<file path="config.mk">
export PLATFORM = ihp-sg13g2
export DESIGN_NAME = tiny_proc_core
export DESIGN_NICKNAME = d
export VERILOG_FILES = /design/src/rtl/tiny_proc_pkg.sv /design/src/rtl/tiny_proc_alu.sv /design/src/rtl/tiny_proc_core.sv
export SDC_FILE = /design/constraint.sdc
export NUM_CORES = 1
export LEC_CHECK = 0
export BUFFER_PORTS_ARGS = -buffer_cell sg13g2_buf_2
export CAP_MARGIN = 10
export CELL_PAD_IN_SITES_DETAIL_PLACEMENT = 1
export CELL_PAD_IN_SITES_GLOBAL_PLACEMENT = 1
export CORE_ASPECT_RATIO = 1.2
export CORE_MARGIN = 24
export CORE_UTILIZATION = 50
export CTS_CLUSTER_SIZE = 7
export DETAILED_ROUTE_END_ITERATION = 7
export PLACE_DENSITY_LB_ADDON = 0.1
export REMOVE_ABC_BUFFERS = 1
export SYNTH_ARGS = -nofsm -noshare
export SYNTH_HDL_FRONTEND = slang
export SYNTH_SLANG_ARGS = --single-unit
export TNS_END_PERCENT = 20
</file>
<file path="constraint.sdc">
create_clock -name clk -period 5.1 [get_ports clk]
set_clock_uncertainty 0.05 [all_clocks]
set_input_delay 0.51 -clock clk [delete_from_list [all_inputs] [get_ports clk]]
set_output_delay 0.51 -clock clk [all_outputs]
set_load 0.01 [all_outputs]
</file>
<file path="src/rtl/tiny_proc_pkg.sv">
// Shared constants, sequencer states and instruction-field helpers for tiny_proc_core.
package tiny_proc_pkg;

  localparam logic [2:0] OP_ADD = 3'd0;
  localparam logic [2:0] OP_SUB = 3'd1;
  localparam logic [2:0] OP_AND = 3'd2;
  localparam logic [2:0] OP_OR  = 3'd3;
  localparam logic [2:0] OP_XOR = 3'd4;
  localparam logic [2:0] OP_NOT = 3'd5;
  localparam logic [2:0] OP_SHL = 3'd6;
  localparam logic [2:0] OP_SHR = 3'd7;

  localparam logic [3:0] CLASS_LOAD = 4'b1000;

  typedef enum logic [1:0] {
    FETCH     = 2'd0,
    DECODE    = 2'd1,
    EXECUTE   = 2'd2,
    WRITEBACK = 2'd3
  } state_e;

  localparam int DEST_LSB = 8;
  localparam int SRCA_LSB = 4;
  localparam int SRCB_LSB = 0;
  localparam int IMM_LSB  = 0;

  function automatic logic [1:0] f_dest(input logic [15:0] instr);
    return instr[DEST_LSB +: 2];
  endfunction

  function automatic logic [1:0] f_srca(input logic [15:0] instr);
    return instr[SRCA_LSB +: 2];
  endfunction

  function automatic logic [1:0] f_srcb(input logic [15:0] instr);
    return instr[SRCB_LSB +: 2];
  endfunction

  function automatic logic [7:0] f_imm(input logic [15:0] instr);
    return instr[IMM_LSB +: 8];
  endfunction

endpackage

</file>
<file path="src/rtl/tiny_proc_alu.sv">
// Combinational 8-bit ALU; results wrap modulo 256 with no carry out.
module tiny_proc_alu
  import tiny_proc_pkg::*;
(
  input  logic [2:0] op,
  input  logic [7:0] a,
  input  logic [7:0] b,
  output logic [7:0] result
);

  // Operation select
  always_comb begin
    result = 8'd0;
    case (op)
      OP_ADD:  result = a + b;
      OP_SUB:  result = a - b;
      OP_AND:  result = a & b;
      OP_OR:   result = a | b;
      OP_XOR:  result = a ^ b;
      OP_NOT:  result = ~a;
      OP_SHL:  result = {a[6:0], 1'b0};
      OP_SHR:  result = {1'b0, a[7:1]};
      default: result = 8'd0;
    endcase
  end

endmodule

</file>
<file path="src/rtl/tiny_proc_core.sv">
// Four-state 8-bit processor core running a 4-word ROM program.
// Define TINY_PROC_PC_WRAP_EN to loop the program forever instead of halting.
module tiny_proc_core
  import tiny_proc_pkg::*;
#(
  parameter logic [15:0] ROM0 = 16'h8005,
  parameter logic [15:0] ROM1 = 16'h8103,
  parameter logic [15:0] ROM2 = 16'h0201,
  parameter logic [15:0] ROM3 = 16'h1301
) (
  input  logic        clk,
  input  logic        rst_n,
  input  logic        en,
  input  logic [1:0]  dbg_addr,
  output logic [7:0]  dbg_data,
  output logic [1:0]  pc,
  output logic [15:0] ir,
  output logic [7:0]  alu_out,
  output logic        alu_zero,
  output logic        halted
);

  state_e      state_r;
  state_e      state_s;
  logic [1:0]  pc_r;
  logic [15:0] ir_r;
  logic [7:0]  alu_out_r;
  logic        alu_zero_r;
  logic        halted_r;
  logic [7:0]  a_r;
  logic [7:0]  b_r;
  logic [7:0]  regs_r [4];
  logic [15:0] rom_word_s;
  logic [7:0]  alu_res_s;
  logic        wr_en_s;
  logic [7:0]  wr_data_s;

  tiny_proc_alu u_alu (
    .op     (ir_r[14:12]),
    .a      (a_r),
    .b      (b_r),
    .result (alu_res_s)
  );

  // Instruction ROM
  always_comb begin
    rom_word_s = 16'h0000;
    case (pc_r)
      2'd0:    rom_word_s = ROM0;
      2'd1:    rom_word_s = ROM1;
      2'd2:    rom_word_s = ROM2;
      2'd3:    rom_word_s = ROM3;
      default: rom_word_s = 16'h0000;
    endcase
  end

  // Writeback source: ALU class writes the latched result, LOAD writes the immediate
  always_comb begin
    wr_en_s   = 1'b0;
    wr_data_s = 8'd0;
    if (ir_r[15] == 1'b0) begin
      wr_en_s   = 1'b1;
      wr_data_s = alu_out_r;
    end else if (ir_r[15:12] == CLASS_LOAD) begin
      wr_en_s   = 1'b1;
      wr_data_s = f_imm(ir_r);
    end else begin
      wr_en_s   = 1'b0;
      wr_data_s = 8'd0;
    end
  end

  // Sequencer state register
  always_ff @(posedge clk or negedge rst_n) begin
    if (!rst_n) begin
      state_r <= FETCH;
    end else begin
      state_r <= state_s;
    end
  end

  // Sequencer next state; a halted core parks in FETCH
  always_comb begin
    state_s = state_r;
    if (en) begin
      case (state_r)
        FETCH:     state_s = halted_r ? FETCH : DECODE;
        DECODE:    state_s = EXECUTE;
        EXECUTE:   state_s = WRITEBACK;
        WRITEBACK: state_s = FETCH;
        default:   state_s = FETCH;
      endcase
    end else begin
      state_s = state_r;
    end
  end

  // Datapath registers
  always_ff @(posedge clk or negedge rst_n) begin
    if (!rst_n) begin
      pc_r       <= 2'd0;
      ir_r       <= 16'h0000;
      alu_out_r  <= 8'd0;
      alu_zero_r <= 1'b1;
      halted_r   <= 1'b0;
      a_r        <= 8'd0;
      b_r        <= 8'd0;
      for (int i = 0; i < 4; i++) begin
        regs_r[i] <= 8'd0;
      end
    end else if (en) begin
      case (state_r)
        FETCH: begin
          if (!halted_r) begin
            ir_r <= rom_word_s;
          end
        end
        DECODE: begin
          a_r <= regs_r[f_srca(ir_r)];
          b_r <= regs_r[f_srcb(ir_r)];
        end
        EXECUTE: begin
          if (ir_r[15] == 1'b0) begin
            alu_out_r  <= alu_res_s;
            alu_zero_r <= (alu_res_s == 8'd0);
          end
        end
        WRITEBACK: begin
          if (wr_en_s) begin
            regs_r[f_dest(ir_r)] <= wr_data_s;
          end
`ifdef TINY_PROC_PC_WRAP_EN
          pc_r <= pc_r + 2'd1;
`else
          if (pc_r == 2'd3) begin
            halted_r <= 1'b1;
          end else begin
            pc_r <= pc_r + 2'd1;
          end
`endif
        end
        default: begin
          pc_r <= pc_r;
        end
      endcase
    end
  end

  assign dbg_data = regs_r[dbg_addr];
  assign pc       = pc_r;
  assign ir       = ir_r;
  assign alu_out  = alu_out_r;
  assign alu_zero = alu_zero_r;
  assign halted   = halted_r;

endmodule

</file>
==> flow_metrics.tcl, run 1 <==
set metrics [dict create \
    hold_violations 0 \
    cpMostUsedCell "nand4_1" \
    worst_slack_ns 2.99 \
    whs_path_depth 2 \
    start_kind "flop" \
    synth_warnings 1 \
    path_clk_slew_ns 0.03 \
    ys_ff_latch 69 \
    fmax_ghz 0.473 \
    ctsResizeCount 0 \
    stdcell_count 423 \
    drive_gt1_frac 0.137 \
    nFillCells 844 \
    final.min_clock_period_ns 2.11 \
    hold_class "reg2reg" \
    setup_tns_ns 0 \
    wl_metal3_um 5570 \
    crit_required_ns 5.26 \
    dpl.hpwl_um 10100 \
    multi_input_area_mm2 0.00330 \
    syn_avg_cell_area_um2 19.5 \
    path_max_fanout 8 \
    peakVddDrop_mv 2.39 \
    grt_max_degree 17 \
    status "finished, violations left" \
    switchingPower_uw 775 \
    drt-pass1-iter-count 4 \
    yosysMostFrequentCell "dfrbpq_1" \
    drtIter0Drc 103 \
    cts.sinks 69 \
    synth_seq_area_share 0.475 \
    ys_top_cells_by_count "dfrbpq_1 (69), mux2_1 (41), buf_1 (28), nand2_1 (23), nor2_1 (23)" \
    netlist_instances 366 \
    cap_violations 0 \
    num_tap_cells 0 \
    worst-path-stages 10 \
    p_clk_frac 0.159 \
    synth_top_area_share 0.475 \
    fin_crit_sh 0.415 \
    final_nets 419 \
    diodes 0 \
    synthTopCellsByArea "dfrbpq_1 (47%), mux2_1 (10%), mux4_1 (8.6%), xnor2_1 (3.3%), buf_1 (2.9%)" \
    reg2reg_depth 10 \
    cts_buffers 17 \
    io_buffers 31 \
    viasPerCell 6.49 \
    tightest_slew_ns 0.556 \
    ios 41 \
    path_class "reg2reg" \
    holdBufCountCts 0 \
    core_mm2 0.0136 \
    clk_latency_ns 0.33 \
    rows 33 \
    violations "max-fanout violations" \
    wire_per_inst_um 30.7 \
    post-place-ws_ns 2.99 \
    path_cells "or3_1 -> a221oi_1 -> nand4_1 -> o21ai_1 -> nor4_1 -> nor4_2 -> buf_1 -> mux2_1 -> nand4_1 -> nand3_1" \
    p_comb_frac 0.371 \
    crit_slowest_cell "a221oi_1" \
    pwr_density_cell_mw_per_mm2 323 \
    start_util 0.524 \
    maxSlewHeadroom 0.778 \
    cts_setup_buffers 0 \
    grt_pass1_vias 2992 \
    wirelength_um 13000 \
    path_buf_inv 1 \
    internal_power_uw 1720 \
    drtAntennaViolNets 0 \
    p_leak_uw 0.373 \
    seqPwrFrac 0.471 \
    drv_fanout 1 \
    wl_metal4_um 194 \
    h-tree-depth 4 \
    arrival_ns 2.27 \
    regArea_mm2 0.00338 \
    setup-violations-final 0 \
    synthFlopType "dfrbpq_1" \
    die_y_um 179 \
    placed_cells 395 \
    wl_metal2_um 7220 \
    globalplace.congestion 0.463 \
    via_count 2747 \
    switching_share 0.311 \
    clock_path_buffers 2 \
    power_uw 2500 \
    synth_area_mm2 0.00712 \
    crit_family "simple AND/OR/NAND/NOR gates" \
    grt_util_all_layers 0.0662 \
    grt_pass1_wl_um 20600 \
    slew_viol_final 0 \
    drc 0 \
    rsz0062_at_grt "false" \
    synthDistinctLibCells 38 \
    yosys.area.top_type "dfrbpq_1" \
    antenna_found_initial 0 \
    max_stage_delay_ns 0.32 \
    cts_root_buffer "buf_4" \
    crit_path_end_kind "flop" \
    tritoncts "built" \
    die_w_um 157 \
    gr-total-overflow 0 \
    dieArea_mm2 0.0281 \
    area_growth_syn_to_layout_pct 8.61 \
]
==> worst register-to-register path, delay by kind of cell, from the launching register on <==
kind                   cells  stage delay (ns)
muxes                      1             0.14
and+or+nand+nor            6             0.91
DFF                        1             0.25
buffers and inverters      1             0.22
AOI/OAI and AO/OA          2             0.44
==> path summary, 6_finish.rpt <==
check / from / to / slack (ns)
setup / recovery: b_r[0]$_DFFE_PN0P_ / alu_zero$_DFFE_PN1P_ / 2.99
hold / removal: regs_r[16]$_DFFE_PN0P_ / regs_r[16]$_DFFE_PN0P_ / 0.25
setup reg to reg: b_r[0]$_DFFE_PN0P_ / alu_zero$_DFFE_PN1P_ / 2.99
hold reg to reg: regs_r[16]$_DFFE_PN0P_ / regs_r[16]$_DFFE_PN0P_ / 0.25
max in group asynchronous: rst_n / regs_r[24]$_DFFE_PN0P_ / 3.81
min in group asynchronous: rst_n / regs_r[15]$_DFFE_PN0P_ / 0.36
==> layout by cell type (no fill, tap or decap), drive strengths merged <==
master / Yosys / layout
a221oi: 4 / 4
a21o: 8 / 8
or2: 5 / 5
nor2: 24 / 24
or3: 6 / 6
nor2b: 11 / 11
a21oi: 17 / 17
xor2: 7 / 7
nand2: 23 / 23
buf: 38 / 76
nand3: 8 / 8
dfrbpq: 69 / 69
and2: 7 / 7
nor4: 6 / 6
o21ai: 21 / 21
and3: 1 / 1
xnor2: 16 / 16
inv: 10 / 21
nand4: 6 / 6
and4: 1 / 1
nand2b: 3 / 3
mux4: 16 / 16
mux2: 41 / 41
nor3: 9 / 9
a22oi: 3 / 3
tielo: 1 / 9
nand3b: 5 / 5
==> cells by family after synthesis <==
group	count (synthesis)	share of synthesized area
simple gates	115	0.150
flops	69	0.475
mux	57	0.190
compound gates	53	0.0764
buf+inv	48	0.0611
xor+xnor	23	0.0469
other cells	1	0.00102
==> per-layer routing <==
metal   GRT usage  up-vias  share of wire
Metal1          -     1451              -
Metal2      0.169     1268           0.56
Metal3      0.103       28           0.43
Metal4          0        0          0.015
Metal5          0        -              0
==> stage by stage <==
step	hold WS [ns]	cell area, um2	util
2_1_floorplan	0.222	6800	-
3_3_place_gp	0.233	7280	0.536
3_5_place_dp	0.239	7280	0.536
4_1_cts	0.248	7740	0.569
5_1_grt	0.269	7740	0.569
6_report	0.250	7740	0.569
==> registers in the layout, summed over array words and instances (netlist names) <==
name      flops
state_r       2
regs_r       32
alu_out       8
alu_zero      1
ir            7
pc            2
halted        1
a_r           8
b_r           8
==> power groups by stage <==
stage	combinational, uW	sequential, uW	clock [uW]
floorplan	650	1160	0
global placement	917	1180	0
detailed placement	934	1180	0
CTS	942	1180	403
global route	1030	1200	426
finish	925	1170	396
==> layout make-up <==
cell class | instances | area share
sequential | 69 | 0.437
clock buffer | 17 | 0.0507
timing repair buffer | 59 | 0.0626
multi-input combinational | 248 | 0.427
clock inverter | 11 | 0.00774
tie | 9 | 0.00844
inverter | 10 | 0.00704
No activity file was read; power rests on OpenSTA's default activity.
==> run 2: changes to the inputs <==
- CORE_UTILIZATION: 50 -> 44
- clock period: 5.1 -> 1.84 ns (I/O delays scaled with it)
==> flow_metrics.tcl, run 2 (synthesized netlist as in run 1, its figures left out) <==
set metrics [dict create \
    slew_viol_final 0 \
    h-tree-depth 4 \
    cts_root_buffer "buf_4" \
    drtIter0Drc 170 \
    p_leak_uw 0.484 \
    multi_input_area_mm2 0.00334 \
    die_y_um 187 \
    final.min_clock_period_ns 1.74 \
    start_kind "flop" \
    regArea_mm2 0.00339 \
    hold_violations 0 \
    layout_commonest_cell "dfrbpq_1" \
    diodes 0 \
    gr-total-overflow 0 \
    crit_required_ns 2.00 \
    path_max_fanout 7 \
    worst_slack_ns 0.100 \
    rows 36 \
    ios 41 \
    wire_per_inst_um 30.5 \
    globalplace.congestion 0.468 \
    power_uw 7300 \
    cts.sinks 69 \
    clk_latency_ns 0.34 \
    dpl.hpwl_um 10500 \
    placed_cell_area_mm2 0.00744 \
    num_tap_cells 0 \
    cts_buffers 17 \
    drive_gt1_frac 0.169 \
    start_util 0.453 \
    cap_violations 0 \
    path_class "reg2reg" \
    drv_fanout 1 \
    post-place-ws_ns -0.0565 \
    status "finished, violations left" \
    arrival_ns 1.90 \
    via_count 2953 \
    nFillCells 1019 \
    grt_util_all_layers 0.0621 \
    layout_common_cells "dfrbpq_1 (66), buf_1 (49), mux2_1 (41), buf_2 (38), nand2_1 (23)" \
    grt_pass1_wl_um 21200 \
    drc 0 \
    tritoncts "built" \
    wirelength_um 13900 \
    fmax_ghz 0.575 \
    dieArea_mm2 0.0308 \
    drt-pass1-iter-count 4 \
    largest-register "regs_r" \
    antenna_found_initial 0 \
    hold_class "in2async" \
    core_mm2 0.0157 \
    largest_register_ff_count 32 \
    final_nets 452 \
    setup-violations-final 0 \
    io_buffers 31 \
    stdcell_area_mm2 0.00810 \
    pwr_density_cell_mw_per_mm2 901 \
    peakVddDrop_mv 15.5 \
    crit_path_end_kind "flop" \
    utilization 0.515 \
    die_w_um 164 \
    maxSlewHeadroom 0.869 \
    grt_max_degree 17 \
    grt_pass1_vias 3033 \
    violations "max-fanout violations" \
    clock_path_buffers 2 \
    drtAntennaViolNets 0 \
    area_growth_syn_to_layout_pct 13.7 \
    viasPerCell 6.48 \
    tightest_slew_ns 0.328 \
    fin_crit_sh 0.946 \
    path_clk_slew_ns 0.03 \
]
run 2: final timing paths:
check | start | end | slack (ns) | cells after the start
min | rst_n | ir[15]$_DFFE_PN0P_ | 0.04 | 1
max reg2reg | b_r[1]$_DFFE_PN0P_ | alu_zero$_DFFE_PN1P_ | 0.10 | 11
max | b_r[1]$_DFFE_PN0P_ | alu_zero$_DFFE_PN1P_ | 0.10 | 11
min reg2reg | state_r[0]$_DFFE_PN0P_ | state_r[0]$_DFFE_PN0P_ | 0.25 | 2
max in group asynchronous | rst_n | b_r[3]$_DFFE_PN0P_ | 1.14 | 3
min in group clk | state_r[0]$_DFFE_PN0P_ | state_r[0]$_DFFE_PN0P_ | 0.25 | 2
run 2: worst max-delay path, cell delays in order, from the launching register on:
cell and delay [ns]:
dfrbpq_2 0.21, or3_1 0.16, a221oi_1 0.15, buf_2 0.13, nand2_1 0.06, o21ai_1 0.21
nor4_2 0.08, nor4_2 0.13, buf_4 0.15, mux2_1 0.16, nand4_1 0.05, nand3_1 0.07
run 2: power by group:
| part | switching [uW] | total [uW] | internal, uW |
|---|---|---|---|
| sequential | 396 | 3250 | 2850 |
| clock | 427 | 1100 | 673 |
| combinational | 1420 | 2950 | 1530 |
run 2: timing repair:
action,4_1_cts,5_1_grt
setup buffers,2,10
gates resized for setup,0,17
setup endpoints to repair,3,4
pin swaps,1,22
hold endpoints to repair,1,0
hold buffers,1,0
run 2: per-stage QoR:
step                hold slack (ns)  setup TNS, ns  instances
floorplan                     0.222        -0.0478        336
global placement              0.237              0        415
detailed placement            0.244         -0.115        415
CTS                          0.0397              0        446
global route                 0.0168        -0.0360        456
finish                       0.0436              0        456
run 2: final cells by class:
cell class	count	share of cell area
Inverter	10	0.00672
Multi-Input combinational cell	248	0.413
Clock buffer	17	0.0484
Clock inverter	11	0.00739
Sequential cell	69	0.418
Tie cell	9	0.00806
Timing Repair Buffer	92	0.0990
run 2: metal layers:
layer	vias to the layer above	routed length (um)	track usage
Metal1	1517	-	-
Metal2	1407	7870	0.157
Metal3	25	5940	0.0968
Metal4	4	84	0
Metal5	-	6	0
